===== config.mk =====
export PLATFORM = asap7
export DESIGN_NAME = execute_stage
export DESIGN_NICKNAME = d
export VERILOG_FILES = /design/src/rtl/execute_stage.sv
export SDC_FILE = /design/constraint.sdc
export NUM_CORES = 1
export LEC_CHECK = 0
export BUFFER_PORTS_ARGS = -buffer_cell BUFx4_ASAP7_75t_R
export CAP_MARGIN = 15
export CORE_ASPECT_RATIO = 0.75
export CORE_UTILIZATION = 50
export CORNER = TC
export CTS_CLUSTER_SIZE = 12
export DETAILED_ROUTE_END_ITERATION = 16
export PLACE_DENSITY = 0.74
export SYNTH_ARGS = -nofsm -noshare
export SYNTH_HDL_FRONTEND = slang
export SYNTH_SLANG_ARGS = --single-unit

===== constraint.sdc =====
# times in ps, capacitances in fF
create_clock -name clk -period 1010 [get_ports clk]
set_input_delay 50.5 -clock clk [delete_from_list [all_inputs] [get_ports clk]]
set_output_delay 50.5 -clock clk [all_outputs]
set_load 1 [all_outputs]

===== src/rtl/execute_stage.sv =====
// Execute stage: single-cycle ALU/address/compare ops plus an iterative 32x32 shift-add multiply.
// Latency: single-cycle ops 1 cycle; MUL result visible 32 cycles after the accepting edge.
// Backpressure: stall_out is high while a multiply iterates; inputs are ignored until it drops.
module execute_stage #(
  parameter int         DATA_W  = 32,
  parameter logic [6:0] OPC_ADD = 7'h00,
  parameter logic [6:0] OPC_SUB = 7'h01,
  parameter logic [6:0] OPC_MUL = 7'h02,
  parameter logic [6:0] OPC_LDW = 7'h10,
  parameter logic [6:0] OPC_STW = 7'h11,
  parameter logic [6:0] OPC_BEQ = 7'h30
) (
  input  logic              clk,
  input  logic              rst_n,
  input  logic              in_valid,
  input  logic [6:0]        opcode,
  input  logic [4:0]        dst,
  input  logic [DATA_W-1:0] src1,
  input  logic [DATA_W-1:0] src2,
  input  logic [9:0]        offsetlo,
  input  logic [DATA_W-1:0] in_pc,
  output logic              stall_out,
  output logic              out_valid,
  output logic [4:0]        out_dst,
  output logic [DATA_W-1:0] out_result,
  output logic [DATA_W-1:0] out_store_data,
  output logic              out_reg_write,
  output logic              out_mem_read,
  output logic              out_mem_write,
  output logic              branch_taken,
  output logic [DATA_W-1:0] branch_target
);

  typedef enum logic {IDLE = 1'b0, MUL_BUSY = 1'b1} state_t;

  state_t            state;
  logic [DATA_W-1:0] mcand;
  logic [DATA_W-1:0] mplier;
  logic [DATA_W-1:0] acc;
  logic [4:0]        count;
  logic [4:0]        mul_dst;

  logic [DATA_W-1:0] off_sext;
  logic [DATA_W-1:0] acc_next;
  logic [DATA_W-1:0] addr;

  // Sign-extended immediate, effective address and next partial product.
  assign off_sext  = {{(DATA_W-10){offsetlo[9]}}, offsetlo};
  assign addr      = src1 + off_sext;
  assign acc_next  = acc + (mplier[0] ? mcand : '0);
  assign stall_out = (state == MUL_BUSY);

  // FSM, multiplier datapath and registered result bundle. Strobes default low
  // every cycle so each valid/branch is a one-cycle pulse; data fields hold.
  always_ff @(posedge clk or negedge rst_n) begin
    if (!rst_n) begin
      state          <= IDLE;
      mcand          <= '0;
      mplier         <= '0;
      acc            <= '0;
      count          <= '0;
      mul_dst        <= '0;
      out_valid      <= 1'b0;
      out_dst        <= '0;
      out_result     <= '0;
      out_store_data <= '0;
      out_reg_write  <= 1'b0;
      out_mem_read   <= 1'b0;
      out_mem_write  <= 1'b0;
      branch_taken   <= 1'b0;
      branch_target  <= '0;
    end else begin
      out_valid     <= 1'b0;
      out_reg_write <= 1'b0;
      out_mem_read  <= 1'b0;
      out_mem_write <= 1'b0;
      branch_taken  <= 1'b0;
      case (state)
        IDLE: begin
          if (in_valid) begin
            case (opcode)
              OPC_ADD: begin
                out_valid     <= 1'b1;
                out_result    <= src1 + src2;
                out_dst       <= dst;
                out_reg_write <= 1'b1;
              end
              OPC_SUB: begin
                out_valid     <= 1'b1;
                out_result    <= src1 - src2;
                out_dst       <= dst;
                out_reg_write <= 1'b1;
              end
              OPC_LDW: begin
                out_valid     <= 1'b1;
                out_result    <= addr;
                out_dst       <= dst;
                out_reg_write <= 1'b1;
                out_mem_read  <= 1'b1;
              end
              OPC_STW: begin
                out_valid      <= 1'b1;
                out_result     <= addr;
                out_dst        <= dst;
                out_store_data <= src2;
                out_mem_write  <= 1'b1;
              end
              OPC_BEQ: begin
                out_valid     <= 1'b1;
                out_dst       <= dst;
                branch_taken  <= (src1 == src2);
                branch_target <= in_pc + off_sext;
              end
              OPC_MUL: begin
                mcand   <= src1;
                mplier  <= src2;
                acc     <= '0;
                count   <= '0;
                mul_dst <= dst;
                state   <= MUL_BUSY;
              end
              default: ; // unknown opcode behaves as a NOP
            endcase
          end
        end
        MUL_BUSY: begin
          // One multiplier bit per cycle; always 32 iterations, no early exit.
          acc    <= acc_next;
          mcand  <= mcand << 1;
          mplier <= mplier >> 1;
          count  <= count + 5'd1;
          if (count == 5'd31) begin
            state         <= IDLE;
            out_valid     <= 1'b1;
            out_reg_write <= 1'b1;
            out_result    <= acc_next;
            out_dst       <= mul_dst;
          end
        end
        default: state <= IDLE;
      endcase
    end
  end

endmodule


Word-level counts from Yosys, hierarchy flattened
Cells that the tools add are included.
{"block": "word_totals", "register_bits": 213, "in_bits": 121, "out_inout_bits": 107, "wordCells": 85}
{"block": "classes", "n_addsub": 6, "n_eq_ne": 12, "muxes": 41, "bitwise": 1, "n_reduce_logical": 10}
{"op": "$mux W32", "n": 9}
{"op": "$pmux W32 S2", "n": 4}
{"op": "$add A32 B32 Y32", "n": 4}
{"op": "$pmux W32 S3", "n": 1}
{"op": "$eq A32 B32 Y1", "n": 1}
{"op": "$sub A32 B32 Y32", "n": 1}
{"op": "$mux W5", "n": 5}
{"op": "$pmux W5 S2", "n": 2}
{"op": "$mux W1", "n": 17}
{"op": "$reduce_and A3 Y1", "n": 5}
{"op": "$eq A7 B5 Y1 const B", "n": 2}
{"op": "$eq A7 B1 Y1 const B", "n": 1}
{"op": "$eq A7 B2 Y1 const B", "n": 1}
{"op": "$eq A7 B6 Y1 const B", "n": 1}
{"op": "$logic_not A7 Y1", "n": 1}
{"op": "$pmux W1 S2", "n": 3}
{"op": "$add A5 B1 Y5 const B", "n": 1}
{"op": "$eq A5 B5 Y1 const B", "n": 1}
{"op": "$reduce_or A5 Y1", "n": 1}
{"op": "$ne A2 B1 Y1 const B", "n": 2}
{"op": "$ne A2 B2 Y1 const B", "n": 2}
{"op": "$ne A4 B2 Y1 const B", "n": 1}
{"op": "$reduce_or A3 Y1", "n": 1}
{"op": "$reduce_and A2 Y1", "n": 1}
{"op": "other kinds (2)", "n": 2}

Logic depth before layout (Yosys ltp)
Gate-level depths: netlist (run 1).
{"block": "depth", "word_depth": 5, "depth_mapped": 19}

Worst setup path after synthesis (run 1)
Ideal clock, no wire load.
{"block": "synth_path", "kind": "flip-flop to flip-flop", "from": "register mplier[0]", "to": "register out_result[28]", "arrival_time_ps": 609.6, "required_time_ps": 987.2, "setup_slack_ps": 377.5, "path_stages_with_launch": 20, "path_buffers": 6, "period_less_slack_ps": 632.5, "cell_sequence": "DFFASRHQNx1 > BUFx3 > BUFx2 > BUFx3 > BUFx2 > BUFx2 > BUFx2 > OR2x2 > FAx1 > INVx1 > OA21x2 > OA21x2 > OAI21x1 > AO21x1 > AO32x1 > AO21x1 > AO21x1 > XNOR2x2 > AO32x1 > AOI21x1"}
{"block": "synth_between", "elab_chain_cells": 4}
{"item": "from (decl)", "line": "38", "rtl": "logic [DATA_W-1:0] mplier;"}
{"item": "from (signal assigned)", "line": "116", "rtl": "mplier <= src2;"}
{"item": "from (signal assigned)", "line": "130", "rtl": "mplier <= mplier >> 1;"}
{"item": "$mux W32", "line": "50", "rtl": "assign acc_next = acc + (mplier[0] ? mcand : '0);"}
{"item": "$add A32 B32 Y32", "line": "50"}
{"item": "$mux W32", "line": "132", "rtl": "if (count == 5'd31) begin"}
{"item": "$pmux W32 S2", "line": "78", "rtl": "case (state)"}
{"item": "to (signal assigned)", "line": "84", "rtl": "out_result <= src1 + src2;"}
{"item": "to (signal assigned)", "line": "90", "rtl": "out_result <= src1 - src2;"}
{"item": "to (signal assigned)", "line": "136", "rtl": "out_result <= acc_next;"}
{"item": "to (decl)", "line": "25", "rtl": "output logic [DATA_W-1:0] out_result,"}
Every way passes these cells. The select of a mux whose other input is x is not followed.
A chain may end at the register's enable or synchronous reset.

Final worst setup path (run 1)
{"block": "layout_path", "from": "register mplier[0]", "to": "register out_result[31]"}
Same word-level chain as after synthesis.

==> reports/metrics.cfg, run 1 <==
[yosys]
synth_largest_type_area_fraction_pct=27.3
ys_top_cells_by_area=DFFASRHQNx1 (27%), XNOR2x2 (8.1%), AO21x1 (6.4%)
synth-warning-count=1
count_of_cell_types_in_the_netlist=42
async_flop_share_pct=100
synth_area_sq_um=296
synth_top_cell_by_area=DFFASRHQNx1
mean_area_per_synthesized_cell_sq_um=0.126
synth_sequential_area_ratio_pct=27.3
postSynth.topFlopCell=DFFASRHQNx1
synth.ff_latch_count=213
synth_cells=2348

[placed_design]
post-place-ws_ps=352
place_congestion=0.627
hpwl_um=5740
placement.io_buffers=227
place.detailed.instances=2839

[setup_path]
worst_r2r_path_depth=12
worst_ep_required_time_ps=1077
worstSetupPathType=flip-flop to flip-flop
critical_path.reg2reg.endpoint=out_result[31]
worst_path_largest_cell_delay_ps=101
startpoint_type=flip-flop
cp_cell_sequence=BUFx3 -> INVx1 -> OA21x2 -> AO32x1 -> AO21x1 -> AO21x1 -> AND4x1 -> AO21x1 -> AO221x1 -> XNOR2x2 -> OA221x2 -> NOR2x1
cell_repeated_most_along_the_worst_path=AO21x1
regToRegSetupSlack_ps=404
timing.critical_path.fanout_max=60
regToRegStartpoint=mplier[0]
worstPathArrival_ps=673
worstSetupEndpointType=flip-flop
critical_path.slowest_cell=INVx1

[timing]
setup_slack_ps=404
fin_skew_ps=9.34
fmaxAchievable_mhz=1650
period_share_pct=60.0
worst_pin_slew_ps=336
worst_slew_margin_rel_pct=-5.15
hold_violation_total_from_the_final_report=0
finalSetupViolCount=0
rsz0062_at_grt=false
fin_crit_ps=606
slew_viol_final=23
timing.setup.tns_ps=0

[floorplan]
floorplan.core_area_sq_um=583
top_level_ports=228
placementRows=77
die_y_um=23.1
die_area_sq_um=694
fp.dieW_um=30.1
floorplan.initialDensity_pct=50.8

[min_path]
holdCritStartpoint=src1[0]
worstHoldPathType=primary input to flip-flop
min_path_cells=2
end_point_of_the_most_critical_hold_path=mcand[0]

[detailed_routing]
totalWireLength_um=7510
vias=23582
drt-wirelength-per-cell_um=2.59
ant_nets=0
number_of_iterations_in_the_first_detailed_routing_pass=4
drt-vias-per-instance=8.12
post-route-drc-count=0
drt_iter0_markers=822

[layout]
finalNetCount=2837
final_layout_size_suffix_gt1_share_pct=42.6
multiInputGateArea_sq_um=193
seqCellArea_sq_um=80.7
antenna_cells_inserted=0
final.fill_count=3061
synthToLayoutAreaGrowth_pct=12.7
layout.core_utilization_pct=57.2
layout.cells.most_common=INVx1
final_cell_mix=INVx1 (231), BUFx4 (226), AO21x1 (217)
instances_no_fill=2904

[clocking]
cts.hold.buffers_added=43
tritoncts=done
clock_pin_slew_worst_setup_and_hold_paths_ps=13
cts.repair_timing.setup_buffer_count=0
worstSkewPairLatency_ps=91
ctsRootBufferMaster=BUFx8
cts_max_path_buffers=3
cts_buffer_count=21
post_cts_resize_count=0
htree_num_levels=1
cts.sinks=213

[global_routing]
use_m2_pct=31.9
grt.total_usage_pct=12.6
grtUsagem4_pct=2.66
globalRoute.busiestLayer=M2
gr-total-overflow=0
grt_util_m3_pct=24.7
grt_pass1_wl_um=11400
vias_in_the_first_global_route=20509
largest_net_degree_at_the_start_of_global_routing=87

[status]
run_status=finished with violations
violations=max-slew violations

[pwr]
power.static_leakage_nw=267
max-vdd-ir-drop_uv=1470
power.total_mw=1.21
power_density_nw_per_um2=3630

[job]
max_cap_violations=0

## critical path: cells and delay by family (launching register included)
family	cells	cell delay, ps
compound gates	7	251
buf+inv	2	173
flops	1	68
simple gates	2	38
xor+xnor	1	34
## synth_stat cells (all sizes together) (17+ instances only)
cell       instances
BUF              160
OR2              102
AND4              35
OAI21             53
OA21             142
XNOR2            151
AO32              17
AOI21             92
AND2             179
AO221             25
OR3               50
AO21             217
MAJ               69
DFFASRHQN        213
OR4               31
INV              232
OA211            102
NAND2            117
AND3              70
NOR2             107
AND5              17
XOR2              62
## through the flow
stage                     area, sq um  hold slack (ps)
final                             334             6.26
after global routing              334             2.36
after CTS                         334             2.28
after detailed placement          324             56.4
after global placement            324             55.5
after floorplan                   305             29.3
## worst max-delay path by stage
stage	start	to	slack [ps]	cells past startpoint
6_report	mplier[0]	out_result[31]	404	12
5_1_grt	mplier[0]	out_result[31]	376	12
4_1_cts	mplier[0]	out_result[31]	399	12
3_5_place_dp	opcode[1]	out_result[22]	352	17
3_3_place_gp	opcode[1]	out_result[22]	354	17
2_1_floorplan	mplier[0]	out_result[28]	378	19
## state kept, by name, indices dropped and copies added (netlist names), 5 cells and up
register and flops:
branch_target 32, mplier 32, acc 32, mul_dst 5
out_result 32, mcand 32, out_dst 5, out_store_data 32
count 5
## logic make-up (layout without fill, tap and decap cells)
logic type | Yosys count | in the layout | synth area share (%)
fa+ha+maj | 73 | 73 | 3.34
flops | 213 | 213 | 27.3
compound gates | 731 | 731 | 28.0
buf+inv | 392 | 543 | 7.48
other cells | 1 | 213 | 0.0148
xor+xnor | 213 | 213 | 11.6
simple gates | 725 | 725 | 22.3
## power breakdown
group | switching [mW] | internal (mW)
Sequential | 0.0696 | 0.291
Clock | 0.0980 | 0.135
Combinational | 0.282 | 0.335
## per-layer routing
| metal | vias to the layer above | wire (um) |
|---|---|---|
| M2 | 13096 | 2790 |
| M3 | 1719 | 3520 |
| M7 | - | 0 |
| M5 | 2 | 268 |
| M6 | 0 | 0 |
| M1 | 8553 | - |
| M4 | 212 | 937 |
## cell type report
cell class	instances	share of cell area, %
multi-input combinational	1742	57.9
timing repair buffer	289	8.45
clock buffer	22	1.95
tie	213	2.79
tap	193	1.69
sequential	213	24.2
inverter	232	3.06
Power figures use the tool's default switching activity.
==> run 2, diff against run 1 <==
==> constraint.sdc (replaced) <==
# times in ps, capacitances in fF
create_clock -name clk -period 630 [get_ports clk]
set_input_delay 31.5 -clock clk [delete_from_list [all_inputs] [get_ports clk]]
set_output_delay 31.5 -clock clk [all_outputs]
set_load 1 [all_outputs]
==> run 2 against run 1 <==
The run now ends clean. Clock-buffer cell count unchanged. Clock skew down 0.38 ps. Critical path depth up 1. First-iteration DRC count down 7.4%. Largest cell class unchanged. Power up 62%. Critical path type unchanged. Flip-flop and latch count unchanged. Worst hold slack worse by 5.5 ps.
==> reports/metrics.cfg, run 2 (same netlist as run 1, synthesis figures left out) <==
[floorplan]
placementRows=77
top_level_ports=228
floorplan.core_area_sq_um=583
floorplan.initialDensity_pct=50.8
die_area_sq_um=694
die_y_um=23.1
fp.dieW_um=30.1

[layout]
finalNetCount=2896
instances_no_fill=2964
layout.core_utilization_pct=58.1
layout.cells.most_common=INVx1
antenna_cells_inserted=0
final_design_area_no_fill_sq_um=339
final_layout_size_suffix_gt1_share_pct=43.8
final_cell_mix=INVx1 (231), BUFx4 (226), AO21x1 (217)
synthToLayoutAreaGrowth_pct=14.5

[pwr]
power.sequential.fraction_pct=29.5
netSwitchingFraction_pct=37.3
power.total_mw=1.96
p_int_mw=1.23
power.static_leakage_nw=273
clockPowerShare_pct=19.4
max-vdd-ir-drop_uv=2880
power_density_nw_per_um2=5780
power.combinational.fraction_pct=51.1
p_sw_mw=0.730

[setup_path]
worstSetupEndpointType=flip-flop
worstPathArrival_ps=599
critical_path.reg2reg.endpoint=out_result[30]
worst_r2r_path_depth=13
timing.critical_path.fanout_max=51
worst_path_largest_cell_delay_ps=54
critical_path.endpoint=out_result[30]
startpoint_type=flip-flop
startpoint=mplier[0]
worst_ep_required_time_ps=711
cp_cell_sequence=BUFx3 -> BUFx6f -> NOR2x1 -> XNOR2x2 -> AND2x2 -> AND4x1 -> AND2x2 -> AO32x1 -> OA211x2 -> OR3x1 -> XNOR2x2 -> NOR3x1 -> OR4x1
critical_path.slowest_cell=DFFASRHQNx1
regToRegSetupSlack_ps=112
worstSetupPathType=flip-flop to flip-flop
regToRegStartpoint=mplier[0]

[timing]
fmaxAchievable_mhz=1930
setup_slack_ps=112
fin_hold_ws_ps=0.760
hold_violation_total_from_the_final_report=0
worst_pin_slew_ps=252
finalSetupViolCount=0
rsz0062_at_grt=false
fin_skew_ps=8.97
fin_crit_ps=518
slew_viol_final=0
worst_slew_margin_rel_pct=21.3
period_share_pct=82.3
timing.setup.tns_ps=0

[global_routing]
grt_pass1_wl_um=11600
vias_in_the_first_global_route=21056
gr-total-overflow=0
grt.total_usage_pct=13.0
largest_net_degree_at_the_start_of_global_routing=109

[detailed_routing]
vias=23969
totalWireLength_um=7720
drt-vias-per-instance=8.09
drt_iter0_markers=761
drt-wirelength-per-cell_um=2.60
number_of_iterations_in_the_first_detailed_routing_pass=4
ant_nets=0
post-route-drc-count=0

[placed_design]
hpwl_um=5820
placement.io_buffers=227
place.detailed.instances=2845
placedInstanceArea_sq_um=325
place_congestion=0.644
post-place-ws_ps=58.5

[min_path]
worstHoldPathType=primary input to asynchronous set/reset pin

[clocking]
post_cts_resize_count=0
cts.sinks=213
cts_buffer_count=21
ctsRootBufferMaster=BUFx8
clock_pin_slew_worst_setup_and_hold_paths_ps=12
worstSkewPairLatency_ps=93
cts_max_path_buffers=3
tritoncts=done
htree_num_levels=1

[status]
run_status=finished clean

[job]
max_cap_violations=0

==> run 2: cell count changes in the layout (fill, tap and decap cells not counted), sizes merged <==
| cell | previous run | this run |
|---|---|---|
| INV | 232 | 233 |
| BUF | 311 | 370 |
==> run 2: cell type report <==
class | instances | area [sq um]
clock buffers | 22 | 6.50
repair buffers | 348 | 33.2
flip-flops and latches | 213 | 80.7
well taps | 193 | 5.63
fillers | 3059 | 244
clock inverters | 1 | 0.146
tie cells | 213 | 9.32
inverters | 232 | 10.2
multi-input cells | 1742 | 193
==> run 2: power by group through the flow <==
stage	registers, mW	logic [mW]	clock network, mW
floorplan	0.543	0.871	0
CTS	0.577	0.995	0.384
global placement	0.581	0.971	0
finish	0.578	1.00	0.380
global route	0.584	1.04	0.399
detailed placement	0.583	0.980	0
==> run 2: worst min path at each step <==
stage | cells past startpoint | end | slack (ps)
after floorplan | 0 | acc[0] | 10
after global placement | 1 | out_result[9] | 31
after detailed placement | 1 | out_result[9] | 30
after CTS | 4 | mcand[6] | 0.2
after global routing | 5 | out_dst[3] | 1
final | 5 | mplier[4] | 0.8
==> run 2: what timing repair did <==
action                                 4_1_cts  5_1_grt
hold buffers                                95        0
setup buffers                                0        0
endpoints found under the hold margin      122        0
==> run 2: critical path, delay by kind of cell (launching register included) <==
kind / cells / cell delay (ps)
AO/OA/AOI/OAI: 2 / 74
XOR/XNOR: 2 / 79
buffers and inverters: 2 / 70
flip-flops: 1 / 54
AND/OR/NAND/NOR: 7 / 187
==> run 2: layer usage <==
layer	up-vias	wire, um	GRT usage (%)
M4	213	1020	3.53
M2	13268	2840	32.2
M3	1814	3580	25.0
M5	2	280	2.70
M1	8672	-	-
M6	0	2	0
M7	-	0	0
==> run 3, diff against run 2 <==
==> constraint.sdc (replaced) <==
# times in ps, capacitances in fF
create_clock -name clk -period 520 [get_ports clk]
set_input_delay 26 -clock clk [delete_from_list [all_inputs] [get_ports clk]]
set_output_delay 26 -clock clk [all_outputs]
set_load 1 [all_outputs]
==> run 3 against run 2 <==
Utilization up 0.51 points. Critical path depth up 1. Critical path type unchanged. Worst hold slack better by 3.8 ps. First-iteration DRC count down 16%. Clock-buffer cell count unchanged. Power up 21%. Final area up 0.87%. Setup slack worse by 100 ps. Sequential power up 21%. Global-route usage about the same. Register-to-register slack worse by 100 ps.
==> reports/metrics.cfg, run 3 (same netlist as run 1, synthesis figures left out) <==
[timing]
slew_viol_final=0
fin_skew_ps=9.83
fmaxAchievable_mhz=1970
worst_slew_margin_rel_pct=21.6
rsz0062_at_grt=false
finalSetupViolCount=0
fin_hold_ws_ps=4.54
period_share_pct=97.7
worst_pin_slew_ps=251
fin_crit_ps=508
hold_violation_total_from_the_final_report=0

[layout]
final_layout_size_suffix_gt1_share_pct=44.5
antenna_cells_inserted=0
synthToLayoutAreaGrowth_pct=15.5
final_cell_mix=INVx1 (231), BUFx4 (226), AO21x1 (217)
final_design_area_no_fill_sq_um=342
layout.cells.most_common=INVx1
instances_no_fill=2997
finalNetCount=2930

[detailed_routing]
drt-vias-per-instance=8.10
ant_nets=0
drt_iter0_markers=641
m3WireLength_um=3550
totalWireLength_um=7690
vias=24270
routed-wl-m4_um=1010
drt-wirelength-per-cell_um=2.57
post-route-drc-count=0
number_of_iterations_in_the_first_detailed_routing_pass=5
routedLengthm2_um=2840

[setup_path]
startpoint_type=flip-flop
worstSetupEndpointType=flip-flop
cp_cell_sequence=BUFx3 -> BUFx10 -> BUFx4f -> NOR2x1 -> XNOR2x2 -> AND2x2 -> INVx1 -> OA21x2 -> NOR2x1 -> OR3x1 -> AO221x1 -> XNOR2x2 -> OAI21x1 -> OA22x2
worstSetupPathType=flip-flop to flip-flop
critical_path.slowest_cell=DFFASRHQNx1
timing.critical_path.fanout_max=40
worstPathArrival_ps=575
worst_ep_required_time_ps=587
worst_path_largest_cell_delay_ps=68

[global_routing]
largest_net_degree_at_the_start_of_global_routing=85
gr-total-overflow=0
vias_in_the_first_global_route=21193
grt.total_usage_pct=13.0
grt_pass1_wl_um=11700

[status]
run_status=finished clean

[floorplan]
die_y_um=23.1
fp.dieW_um=30.1
floorplan.core_area_sq_um=583
die_area_sq_um=694
top_level_ports=228
floorplan.initialDensity_pct=50.8
placementRows=77

[clocking]
tritoncts=done
clock_pin_slew_worst_setup_and_hold_paths_ps=13
cts_buffer_count=21
worstSkewPairLatency_ps=92
cts.repair_timing.setup_buffer_count=0
htree_num_levels=1
cts_max_path_buffers=3
cts.sinks=213
ctsRootBufferMaster=BUFx8

[job]
max_cap_violations=0

[placed_design]
placement.io_buffers=227
placedInstanceArea_sq_um=327
place_congestion=0.627
hpwl_um=5840
place.detailed.instances=2868

[min_path]
worstHoldPathType=primary input to flip-flop

[pwr]
max-vdd-ir-drop_uv=3520
power.static_leakage_nw=278
power.total_mw=2.38
power_density_nw_per_um2=6960

run 3: changes by cell type in the layout (fill, tap and decap cells not counted):
cell and change:
BUFx2 +11, INVx8 -1, BUFx3 +16, BUFx24 -1
BUFx4f +1, BUFx8 +1, BUFx10 +3, BUFx6f +3
run 3: layer usage:
layer	global-route usage, %	up-vias	share of wire (%)
M1	-	8738	-
M2	33.0	13386	37
M3	25.0	1887	46
M4	3.03	255	13
M5	2.74	4	3.7
M6	0	0	0.013
M7	0	-	0
run 3: final timing paths:
kind	from	end	slack, ps	cells after the start
max	mplier[0]	out_result[29]	12	14
min	src1[23]	mcand[23]	5	4
max reg2reg	mplier[0]	out_result[29]	12	14
min reg2reg	mplier[16]	mplier[15]	50	1
max in group asynchronous	rst_n	out_result[31]	445	5
min in group asynchronous	rst_n	count[4]	8	5
run 3: repair_timing:
item                                   4_1_cts  5_1_grt
endpoints found under the hold margin      147        0
setup endpoints to repair                    0        1
hold buffers                               107        0
run 3: layout make-up:
type,instances,area (sq um)
repair buffers,382,36.3
fillers,3076,241
multi-input cells,1742,193
clock buffers,22,6.50
inverters,232,10.2
tie cells,213,9.32
well taps,193,5.63
flip-flops and latches,213,80.7
run 3: worst max-delay path, delay by kind of cell, from the launching register on:
family	cells	cell delay, ps
flops	1	68
xor+xnor	2	72
simple gates	4	95
compound gates	4	98
buf+inv	4	121
run 3: stage by stage:
| stage | TNS [ps] | utilization [%] | worst slack [ps] |
|---|---|---|---|
| after detailed placement | -21.6 | 56.2 | -13.4 |
| final | 0 | 58.6 | 11.7 |
| after CTS | 0 | 58.6 | 21.0 |
| after global routing | 0 | 58.6 | 2.84 |
| after global placement | -3.82 | 56.2 | -3.82 |
| after floorplan | -40.9 | - | -19.9 |
run 3: report_power, final:
| group | internal (mW) | switching, mW |
|---|---|---|
| Combinational | 0.669 | 0.557 |
| Clock | 0.263 | 0.188 |
| Sequential | 0.565 | 0.135 |
